File: src/rtl/booth_pkg.sv
// Shared definitions for the Booth multiplier sequencing controller:
// default operand width, register op codes and controller states.
package booth_pkg;

  localparam int N_DEFAULT = 8;

  localparam logic [2:0] OP_HOLD = 3'd0;
  localparam logic [2:0] OP_LOAD = 3'd1;
  localparam logic [2:0] OP_ASR  = 3'd5;

  typedef enum logic [2:0] {
    IDLE,
    INIT,
    EVAL,
    SHIFT,
    DONE
  } state_t;

endpackage

File: src/rtl/booth_addsub.sv
// Combinational N-bit wrapping adder/subtractor used for the A +/- M step
// of the Booth iteration; the carry out is intentionally discarded.
module booth_addsub #(
  parameter int N = 8
) (
  input  logic [N-1:0] a,
  input  logic [N-1:0] m,
  input  logic         sub,
  output logic [N-1:0] result
);

  assign result = sub ? (a - m) : (a + m);

endmodule

File: src/rtl/booth_seq_ctrl.sv
// Sequencing controller for the shared {A, Q, Q-1} shift register of a
// signed Booth multiplier; fixed latency of 2N+2 cycles from start to done.
module booth_seq_ctrl
  import booth_pkg::*;
#(
  parameter int N = N_DEFAULT
) (
  input  logic           clk,
  input  logic           rst_n,
  input  logic           start,
  input  logic [N-1:0]   mcand,
  input  logic [N-1:0]   mplier,
  input  logic [2*N:0]   reg_out,
  output logic [2*N:0]   reg_in,
  output logic           reg_load,
  output logic [2:0]     reg_sel,
  output logic           busy,
  output logic           done,
  output logic           err,
  output logic [2*N-1:0] product
);

  localparam int CW = $clog2(N + 1);
  localparam logic [N-1:0] MCAND_MIN = {1'b1, {(N-1){1'b0}}};

  state_t        state_q, state_d;
  logic [CW-1:0] count_q, count_d;
  logic [N-1:0]  mcand_q, mcand_d;
  logic [N-1:0]  mplier_q, mplier_d;
  logic [N-1:0]  addsub_result;
  logic          mcand_is_min;

  // Negating the most negative multiplicand would overflow N bits, so it is
  // rejected with err instead of producing a wrong product.
  assign mcand_is_min = (mcand_q == MCAND_MIN);
  assign product      = reg_out[2*N:1];

  booth_addsub #(.N(N)) u_addsub (
    .a      (reg_out[2*N:N+1]),
    .m      (mcand_q),
    .sub    (reg_out[1]),
    .result (addsub_result)
  );

  always_ff @(posedge clk or negedge rst_n) begin
    if (!rst_n) begin
      state_q  <= IDLE;
      count_q  <= '0;
      mcand_q  <= '0;
      mplier_q <= '0;
    end else begin
      state_q  <= state_d;
      count_q  <= count_d;
      mcand_q  <= mcand_d;
      mplier_q <= mplier_d;
    end
  end

  always_comb begin
    state_d  = state_q;
    count_d  = count_q;
    mcand_d  = mcand_q;
    mplier_d = mplier_q;
    reg_in   = '0;
    reg_load = 1'b0;
    reg_sel  = OP_HOLD;
    busy     = 1'b0;
    done     = 1'b0;
    err      = 1'b0;

    case (state_q)
      IDLE: begin
        if (start) begin
          state_d  = INIT;
          mcand_d  = mcand;
          mplier_d = mplier;
          count_d  = '0;
        end
      end

      INIT: begin
        busy     = 1'b1;
        reg_load = 1'b1;
        reg_sel  = OP_LOAD;
        if (mcand_is_min) begin
          state_d = DONE;
        end else begin
          reg_in  = {{N{1'b0}}, mplier_q, 1'b0};
          state_d = EVAL;
        end
      end

      // Q0/Q-1 = 01 adds M, 10 subtracts M, 00/11 leave the register alone.
      EVAL: begin
        busy = 1'b1;
        if (reg_out[1] ^ reg_out[0]) begin
          reg_load = 1'b1;
          reg_sel  = OP_LOAD;
          reg_in   = {addsub_result, reg_out[N:0]};
        end
        state_d = SHIFT;
      end

      SHIFT: begin
        busy     = 1'b1;
        reg_load = 1'b1;
        reg_sel  = OP_ASR;
        count_d  = count_q + CW'(1);
        state_d  = (count_d == CW'(N)) ? DONE : EVAL;
      end

      DONE: begin
        done    = 1'b1;
        err     = mcand_is_min;
        state_d = IDLE;
      end

      default: state_d = IDLE;
    endcase
  end

endmodule

File: config.mk
export PLATFORM = asap7
export DESIGN_NAME = booth_seq_ctrl
export DESIGN_NICKNAME = d
export VERILOG_FILES = /design/src/rtl/booth_pkg.sv /design/src/rtl/booth_addsub.sv /design/src/rtl/booth_seq_ctrl.sv
export SDC_FILE = /design/constraint.sdc
export NUM_CORES = 1
export LEC_CHECK = 0
export BUFFER_PORTS_ARGS = -buffer_cell BUFx2_ASAP7_75t_R
export CELL_PAD_IN_SITES_DETAIL_PLACEMENT = 0
export CELL_PAD_IN_SITES_GLOBAL_PLACEMENT = 1
export CORE_ASPECT_RATIO = 1.1
export CORE_UTILIZATION = 35
export CORNER = TC
export CTS_CLUSTER_SIZE = 24
export DETAILED_ROUTE_END_ITERATION = 8
export PLACE_DENSITY = 0.84
export SLEW_MARGIN = 40
export SYNTH_ARGS = -nofsm -noshare
export SYNTH_HDL_FRONTEND = slang
export SYNTH_HIERARCHICAL = 1
export SYNTH_MINIMUM_KEEP_SIZE = 0
export SYNTH_SLANG_ARGS = --single-unit
File: constraint.sdc
# times in ps, capacitances in fF
create_clock -name clk -period 400 [get_ports clk]
set_input_delay 40 -clock clk [delete_from_list [all_inputs] [get_ports clk]]
set_output_delay 40 -clock clk [all_outputs]
set_load 5 [all_outputs]
==> impl.org, run 1 <==
** Critical path
- The critical path is of the flip-flop to output pin type.
- Number of cells on the critical path :: 14
- WP buf/inv :: 4
- The cell that appears most often on the critical path is INVx1_ASAP7_75t_R.
- Endpoint of the lowest-slack register-to-register path :: mplier_q[7]$_DFFE_PN0P_
- The critical path goes through INVx1 -> AND2x4 -> XNOR2x2 -> FAx1 -> INVx1 -> FAx1 -> INVx1 -> AO22x2 -> AOI221x1 -> OR4x1 -> MAJx2 -> XNOR2x1 -> AND3x4 -> BUFx6f.
- In this run the worst setup path begins at mcand_q[0]$_DFFE_PN0P_.
- Worst r2r path cells :: 4
- Data on the critical path is required at its endpoint by 360 ps.
- The slowest stage of the critical path is the DFFASRHQNx1_ASAP7_75t_R cell.
- Startpoint of the worst register-to-register path :: state_q[2]$_DFFE_PN0P_
- Following the worst setup path forward leads to its endpoint at reg_in[16].
- Along the worst path, the maximum fanout reaches 3.
- The worst setup path is launched from a flip-flop.
- At the worst endpoint, the arrival time is 446 ps.
- The largest single stage delay on the critical path is 65 ps.
- Broken down by cell family, the worst path's largest delay share belongs to simple AND/OR/NAND/NOR gates.
- Critical Path Sink Type :: output pin
- Setup slack of the most critical reg-to-reg path :: 146 ps

** Global routing
- Entering global routing, the biggest net connects 33 pins.
- Global routing finished with a remaining overflow of 0.
- Vias in the first global route :: 2079
- Wire length of the first global-routing pass :: 890 um
- Across every metal layer, demand over resource in global routing totals 0.0573.

** Cells and area
- The repair_antennas step left the layout with diodes totalling 0.
- Relative to the synthesized area, the layout overhead comes to 31.7%.
- At the end of the flow, the number of nets in the layout was 347.
- Fraction of layout instances using a drive strength above 1 :: 0.471

** Route
- Initial drt markers :: 55
- Total via count after detailed routing :: 2068
- For this run, design rule violations remaining after detail routing come to 0.
- For this run, the detailed router's first-pass iteration total came to 2.
- Antenna Nets Post-Route :: 0
- Wires add up to 549 um.
- Routed length per placed instance :: 1.46 um
- Using the TritonRoute via totals, the vias-per-cell ratio works out to 5.50.

** Logic synthesis
- Sequential fraction of the synthesis area :: 0.318
- Netlist cell types :: 39
- Counting flops and latches in the post-synthesis netlist gives 23.
- A synthesized cell averages 0.127 um2.
- Ys async rst share :: 1.00
- After technology mapping, the gate count stands at 216.
- Most used flip-flop cell after synthesis :: DFFASRHQNx1_ASAP7_75t_R
- Cell area after technology mapping :: 27.4 um2
- Yosys warning count :: 33

** Timing
- Maximum clock skew at final layout :: 3.96 ps
- Final hold vios :: 0
- After layout, the minimum clock period comes to 486 ps.
- Setup repair after global routing could not meet its margin everywhere.
- PnR worst setup slack :: -85.7 ps
- TNS Setup :: -300 ps
- Count of final setup violators :: 5
- Transition time at the pin with the least slew margin :: 128 ps
- The count of final max-slew check failures is 0.
- Based on the critical path, the design can be clocked at up to 2.06 GHz.
- Final Cycle Share :: 1.21
- Measured against its own limit, the worst slew margin works out to 0.599.

** Clock tree
- The later pin in the worst-skew pair is clocked with a latency of 47 ps.
- The clock passes through at most 2 buffers.
- The clock net in this run drives a total of 23 sinks.
- After clock tree synthesis, the clock-pin slew on the worst setup and hold paths is 36 ps.
- Number of buffers created by CTS :: 3
- Htree depth :: 1
- Clock tree synthesis selected as its root buffer the cell BUFx2_ASAP7_75t_R.
- Post CTS Setup Buffer Count :: 0
- TritonCTS built the clock tree.

** Floorplan
- The initial utilization of the core area, before any placement, comes to 0.357.
- Ports placed on the boundary :: 76
- The die is 10.4 um wide.
- Vertical die dimension :: 11.3 um
- Placeable core region :: 76.8 um2
- Site row count :: 34
- Die outline area :: 118 um2

** Worst hold path
- In this run the most critical hold path is launched from mplier[1].
- The path class of the tightest hold or removal check is input pin to flip-flop.

** Placed design
- The count of buffers added on input and output ports is 74.
- DP Wirelength :: 462 um
- Routability-driven placement finished with a final weighted congestion of 0.513.

** Power
- Across the VDD grid, the largest voltage drop is 3210 uV.
- The design draws 0.000632 W.
- Power density over cell area :: 17500 mW/mm2
- Summed over all cells, the static leakage comes to 25.6 nW.

** Outcome
- The flow ran to the end, but the final reports show violations.
- Violations in the final reports :: setup timing

** Flow run
- Number of maximum-capacitance constraint violations :: 0
-- worst reg2reg max path, stage delays in order (launching register included) --
cell                     delay, ps
DFFASRHQNx1_ASAP7_75t_R         93
AND4x1_ASAP7_75t_R              49
BUFx3_ASAP7_75t_R               58
NOR2x1_ASAP7_75t_R              25
AO21x1_ASAP7_75t_R              26
-- repair_timing --
item                                    in CTS  in global routing
gates resized for setup                     11                  1
hold buffers                                 1                  0
endpoints found under the setup margin       5                  6
hold endpoints to repair                     2                  0
pin swaps                                    8                  4
-- stage by stage --
step	hold slack (ps)	setup slack (ps)	util	instances	cell area [um2]
after floorplan	18.8	-30.5	-	238	28.8
after global placement	58.8	-34.4	0.462	371	35.5
after detailed placement	59.0	-38.4	0.462	371	35.5
after CTS	3.98	-93.5	0.470	376	36.1
after global routing	1.55	-107	0.470	376	36.1
final	5.49	-85.7	0.470	376	36.1
-- synth_stat cells (all sizes together) (5+ instances only) --
| cell type | n | area (um2) |
|---|---|---|
| OR3 | 6 | 0.539 |
| BUF | 26 | 2.19 |
| INV | 34 | 1.53 |
| DFFASRHQN | 23 | 8.72 |
| AND2 | 7 | 0.612 |
| MAJ | 5 | 0.656 |
| OAI21 | 5 | 0.583 |
| AO21 | 20 | 1.81 |
| AND3 | 14 | 1.22 |
| NOR2 | 21 | 1.90 |
| AO32 | 8 | 0.933 |
| XNOR2 | 14 | 2.27 |
-- how the worst min path moves through the flow --
stage	cells after the start	slack, ps	to
3_5_place_dp	1	59	count_q[1]$_DFFE_PN0P_
5_1_grt	2	2	mplier_q[0]$_DFFE_PN0P_
6_report	2	5	mplier_q[1]$_DFFE_PN0P_
4_1_cts	2	4	mplier_q[4]$_DFFE_PN0P_
2_1_floorplan	0	19	count_q[0]$_DFFE_PN0P_
3_3_place_gp	1	59	state_q[0]$_DFFE_PN0P_
-- where the power goes --
| part | switching (W) | total (W) | internal, W |
|---|---|---|---|
| combinational | 0.000226 | 0.000461 | 0.000235 |
| clock | 0.0000193 | 0.0000295 | 0.0000102 |
| sequential | 0.0000309 | 0.000142 | 0.000111 |
| total | 0.000276 | 0.000632 | 0.000356 |
-- kinds of logic (layout without fill, tap and decap cells) --
family | after synthesis | in the layout | share of synthesized area
AO/OA/AOI/OAI | 45 | 45 | 0.189
XOR/XNOR | 17 | 17 | 0.101
other | 2 | 24 | 0.00319
adder cells (fa/ha/maj) | 7 | 7 | 0.0388
buffers and inverters | 60 | 130 | 0.136
AND/OR/NAND/NOR | 62 | 62 | 0.215
flip-flops | 23 | 23 | 0.318
-- state kept, by name, summed over array words and instances, names as in the netlist --
| signal | count |
|---|---|
| count_q | 4 |
| state_q | 3 |
| mcand_q | 8 |
| mplier_q | 8 |
-- area by class of cell --
cell class,instances,area [um2]
Fill cell,436,40.7
Multi-Input combinational cell,131,15.3
Inverter,34,1.53
Tie cell,24,1.05
Timing Repair Buffer,92,7.22
Tap cell,68,1.98
Sequential cell,23,8.72
Clock buffer,4,0.292
-- metal layers --
| layer | share of wire | vias up | global-route usage | wire [um] |
|---|---|---|---|---|
| M7 | 0 | - | 0 | 0 |
| M5 | 0.084 | 0 | 0.0342 | 46 |
| M2 | 0.35 | 1052 | 0.109 | 192 |
| M4 | 0.069 | 53 | 0.0147 | 38 |
| M3 | 0.49 | 110 | 0.122 | 270 |
| M6 | 0 | 0 | 0 | 0 |
| M1 | - | 853 | - | - |
-- placed cells by master, fill, tap and decap left out, types with 2 or more instances in the layout --
cell | netlist | routed
BUFx2_ASAP7_75t_R | 20 | 73
INVx1_ASAP7_75t_R | 32 | 32
DFFASRHQNx1_ASAP7_75t_R | 23 | 23
TIEHIx1_ASAP7_75t_R | 1 | 23
NOR2x1_ASAP7_75t_R | 20 | 20
BUFx3_ASAP7_75t_R | 2 | 20
AO21x1_ASAP7_75t_R | 16 | 16
XNOR2x2_ASAP7_75t_R | 12 | 12
AND3x1_ASAP7_75t_R | 14 | 11
AO32x1_ASAP7_75t_R | 8 | 8
AND2x2_ASAP7_75t_R | 7 | 6
OR3x1_ASAP7_75t_R | 5 | 5
OAI21x1_ASAP7_75t_R | 5 | 5
MAJx2_ASAP7_75t_R | 5 | 5
AO21x2_ASAP7_75t_R | 4 | 4
XOR2x2_ASAP7_75t_R | 3 | 3
AND3x4_ASAP7_75t_R | 0 | 3
AND4x1_ASAP7_75t_R | 3 | 3
OA21x2_ASAP7_75t_R | 3 | 3
OR4x1_ASAP7_75t_R | 3 | 3
OR2x2_ASAP7_75t_R | 3 | 3
BUFx6f_ASAP7_75t_R | 3 | 3
AO31x2_ASAP7_75t_R | 2 | 2
NAND2x1_ASAP7_75t_R | 2 | 2
AOI221x1_ASAP7_75t_R | 2 | 2
XNOR2x1_ASAP7_75t_R | 2 | 2
FAx1_ASAP7_75t_R | 2 | 2
Note: power is estimated with default switching activity, not from simulation.
==> run 2, diff against run 1 <==
--- a/config.mk
+++ b/config.mk
@@ -13,7 +13,7 @@
 export CORNER = TC
 export CTS_CLUSTER_SIZE = 24
 export DETAILED_ROUTE_END_ITERATION = 8
-export PLACE_DENSITY = 0.84
+export PLACE_DENSITY_LB_ADDON = 0.1
 export SLEW_MARGIN = 40
 export SYNTH_ARGS = -nofsm -noshare
 export SYNTH_HDL_FRONTEND = slang
==> run 2 against run 1 <==
The flow still finishes with violations (setup timing). Combinational power grew 3%. Clock power grew 35%. Setup slack lost 2.9 ps. Clock-buffer cell count is the same. Critical path type unchanged. Critical endpoint is now reg_in[15]. Largest cell class unchanged.
==> impl.org, run 2 (synthesis gave the netlist of run 1 again) <==
** Timing
- The relative max-transition margin came to 0.573 (was 0.599).
- The worst-case setup margin in the final layout is -88.6 ps (was -85.7 ps).
- Unrepaired setup endpoints after global routing :: true (unchanged)
- The count of final max-slew check failures came to 0 (unchanged).
- Final Cycle Share :: 1.22 (was 1.21)
- The transition time at the pin with the least slew margin was 136 ps (was 128 ps).
- The final setup skew is 5.17 ps (was 3.96 ps).
- The post-route minimum period is 489 ps (was 486 ps).
- The number of failing hold endpoints at the final stage came to 0 (unchanged).
- The final count of negative-setup-slack endpoints is 5 (unchanged).
- The post-route setup TNS came to -343 ps (was -300 ps).
- Min Hold Slack :: 2.10 ps (was 5.49 ps)
- The upper clock frequency limit came to 2.05 GHz (was 2.06 GHz).

** Cells and area
- Diodes inserted :: 0 (unchanged)
- The combined area of the multi-input logic cells is 15.3 um2 (unchanged).
- Fraction of layout instances using a drive strength above 1 :: 0.494 (was 0.471)
- Registers with the highest flip-flop counts :: mcand_q (8), mplier_q (8), count_q (4) (unchanged)
- Most common cell after layout, fill and taps aside :: BUFx2_ASAP7_75t_R (unchanged)
- Synthesis-to-layout area growth :: 36.2% (was 31.7%)
- The fill cell total of the finished layout was 473 (was 436).
- Sequential Area :: 8.72 um2 (unchanged)
- Final Instance Area :: 37.3 um2 (was 36.1 um2)
- Commonest non-fill, non-tap cells in the layout: 81 x BUFx2_ASAP7_75t_R, 32 x INVx1_ASAP7_75t_R, 25 x BUFx3_ASAP7_75t_R (was 73 x BUFx2_ASAP7_75t_R, 32 x INVx1_ASAP7_75t_R, 23 x DFFASRHQNx1_ASAP7_75t_R, 23 x TIEHIx1_ASAP7_75t_R).
- The final-stage net count came to 361 (was 347).

** Floorplan
- Placeable core region :: 76.8 um2 (unchanged)
- Die span in x :: 10.4 um (unchanged)
- The number of core rows is 34 (unchanged).
- The count of boundary I/O pins was 76 (unchanged).
- Die outline area :: 118 um2 (unchanged)
- Initial core utilization :: 0.357 (unchanged)
- Vertical die dimension :: 11.3 um (unchanged)

** Global routing
- Pin count of the biggest net entering global routing :: 33 (unchanged)
- Remaining global-route overflow :: 0 (unchanged)
- The number of global-route vias before repair is 2111 (was 2079).
- Wire length of the first global-routing pass :: 903 um (was 890 um)
- The global routing usage summed across all routing layers is 0.0587 (was 0.0573).

** Clock tree
- Clock Sinks :: 23 (unchanged)
- Number of buffers created by CTS :: 3 (unchanged)
- The maximum buffer depth of the clock tree was 2 (unchanged).
- The H-tree depth reported by CTS is 1 (unchanged).
- Clock edge transition at the registers on the reported setup and hold paths :: 42 ps (was 36 ps)
- The clock tree root driver cell is BUFx2_ASAP7_75t_R (unchanged).
- The TritonCTS clock tree was done (unchanged).
- The latest clock arrival within the worst-skew pair was 50 ps (was 47 ps).

** Placed design
- DP Wirelength :: 449 um (was 462 um)
- Number of buffer cells added on primary ports :: 74 (unchanged)
- Setup WS pre-CTS :: -36.5 ps (was -38.4 ps)
- The placer congestion estimate is 0.506 (was 0.513).
- The placed standard-cell area is 35.6 um2 (was 35.5 um2).

** Power
- Worst supply voltage drop on vdd :: 3730 uV (was 3210 uV)
- The sequential fraction of design power is 0.216 (was 0.224).
- Net switching power :: 0.000281 W (was 0.000276 W)
- Leakage Power :: 27.0 nW (was 25.6 nW)
- Switching portion of total power :: 0.428 (was 0.437)
- The clock power share was 0.060 (was 0.047).
- Power density over cell area :: 17600 mW/mm2 (was 17500 mW/mm2)
- The logic gate share of total power came to 0.724 (was 0.729).
- Power Internal :: 0.000376 W (was 0.000356 W)

** Critical path
- Startpoint of the worst register-to-register path :: state_q[2]$_DFFE_PN0P_ (unchanged)
- Source of the critical timing path :: mcand_q[0]$_DFFE_PN0P_ (unchanged)
- Setup slack of the most critical reg-to-reg path :: 148 ps (was 146 ps)
- The endpoint type of the worst setup path is an output pin (unchanged).
- Data arrival at the endpoint of the critical path :: 449 ps (was 446 ps)
- The endpoint of the most critical setup path was reg_in[15] (was reg_in[16]).
- Crit path required time :: 360 ps (about the same)
- Top fanout value on the critical path :: 2 (was 3)
- Crit start category :: flip-flop (unchanged)
- Crit path kind :: flip-flop to output pin (unchanged)
- The number of cells traversed by the worst register-to-register path was 4 (unchanged).
- Endpoint of the lowest-slack register-to-register path :: mplier_q[6]$_DFFE_PN0P_ (was mplier_q[7]$_DFFE_PN0P_)

** Route
- The M2 wire length came to 220 um (was 192 um).
- The remaining antenna violation count was 0 (unchanged).
- The total length of routed M4 wires is 24 um (was 38 um).
- The final routed DRC violation total came to 0 (unchanged).
- Initial drt markers :: 56 (was 55)
- Routed length per placed instance :: 1.44 um (was 1.46 um)
- Total via count after detailed routing :: 2163 (was 2068)
- Detailed-route vias per instance :: 5.55 (was 5.50)
- Number of iterations in the first detailed-routing pass :: 2 (unchanged)
- The M3 wire length is 268 um (was 270 um).
- Total wirelength of the detailed-routed design :: 561 um (was 549 um)

** Outcome
- Run status: finished with violations (unchanged).
- Violations in the final reports :: setup timing (unchanged)

** Worst hold path
- The type of the tightest min-delay check was input pin to flip-flop (unchanged).
- The worst hold path cell count is 2 (unchanged).

** Flow run
- The max-capacitance violation count is 0 (unchanged).
-- run 2: cell types whose count changed in the layout (fill, tap and decap cells not counted), sizes merged --
cell	delta
BUF	+14
-- run 2: per-stage QoR --
step | utilization | total power [W] | instances
2_1_floorplan | - | 0.000515 | 238
3_3_place_gp | 0.464 | 0.000605 | 373
3_5_place_dp | 0.464 | 0.000605 | 373
4_1_cts | 0.474 | 0.000654 | 378
5_1_grt | 0.486 | 0.000685 | 390
6_report | 0.486 | 0.000656 | 390
-- run 2: what timing repair did --
item,in CTS,in global routing
resized for setup,11,1
hold endpoints to repair,17,9
setup buffers,0,3
endpoints found under the setup margin,5,6
pin swaps,6,4
hold buffers,1,9
-- run 2: power groups by stage --
stage               Sequential, W  Combinational [W]  Clock (W)
finish                   0.000142           0.000475  0.0000397
global route             0.000145           0.000498  0.0000424
CTS                      0.000142           0.000471  0.0000402
detailed placement       0.000145           0.000461          0
global placement         0.000145           0.000460          0
floorplan                0.000143           0.000373          0
-- run 2: how the worst min path moves through the flow --
stage                                    endpoint      start  slack [ps]
after global placement     state_q[0]$_DFFE_PN0P_      rst_n          59
final                      mcand_q[2]$_DFFE_PN0P_   mcand[2]           2
after CTS                 mplier_q[4]$_DFFE_PN0P_  mplier[4]         0.8
after detailed placement   state_q[0]$_DFFE_PN0P_      rst_n          60
after global routing      mplier_q[1]$_DFFE_PN0P_  mplier[1]        0.02
after floorplan            count_q[0]$_DFFE_PN0P_      rst_n          19
-- run 2: final cells by class --
cell class	count	share of cell area
flip-flops and latches	23	0.234
well taps	68	0.0531
multi-input cells	131	0.410
inverters	34	0.0410
tie cells	24	0.0281
clock buffers	4	0.0113
repair buffers	106	0.223
-- run 2: critical path: stages, from the launching register on --
cell                     delay (ps)
DFFASRHQNx1_ASAP7_75t_R          68
INVx1_ASAP7_75t_R                19
AND2x4_ASAP7_75t_R               21
XNOR2x2_ASAP7_75t_R              35
FAx1_ASAP7_75t_R                 20
INVx1_ASAP7_75t_R                21
BUFx3_ASAP7_75t_R                23
OR2x2_ASAP7_75t_R                23
AO31x2_ASAP7_75t_R               20
MAJx2_ASAP7_75t_R                27
MAJx2_ASAP7_75t_R                27
MAJx2_ASAP7_75t_R                28
XNOR2x1_ASAP7_75t_R              21
AND3x4_ASAP7_75t_R               24
BUFx6f_ASAP7_75t_R               20
-- run 2: routing by layer --
layer | track usage | vias up | part of all wire
M7 | 0 | - | 0
M6 | 0 | 0 | 0
M5 | 0.0335 | 0 | 0.082
M4 | 0.0168 | 50 | 0.043
M3 | 0.117 | 92 | 0.48
M2 | 0.120 | 1141 | 0.39
M1 | - | 880 | -
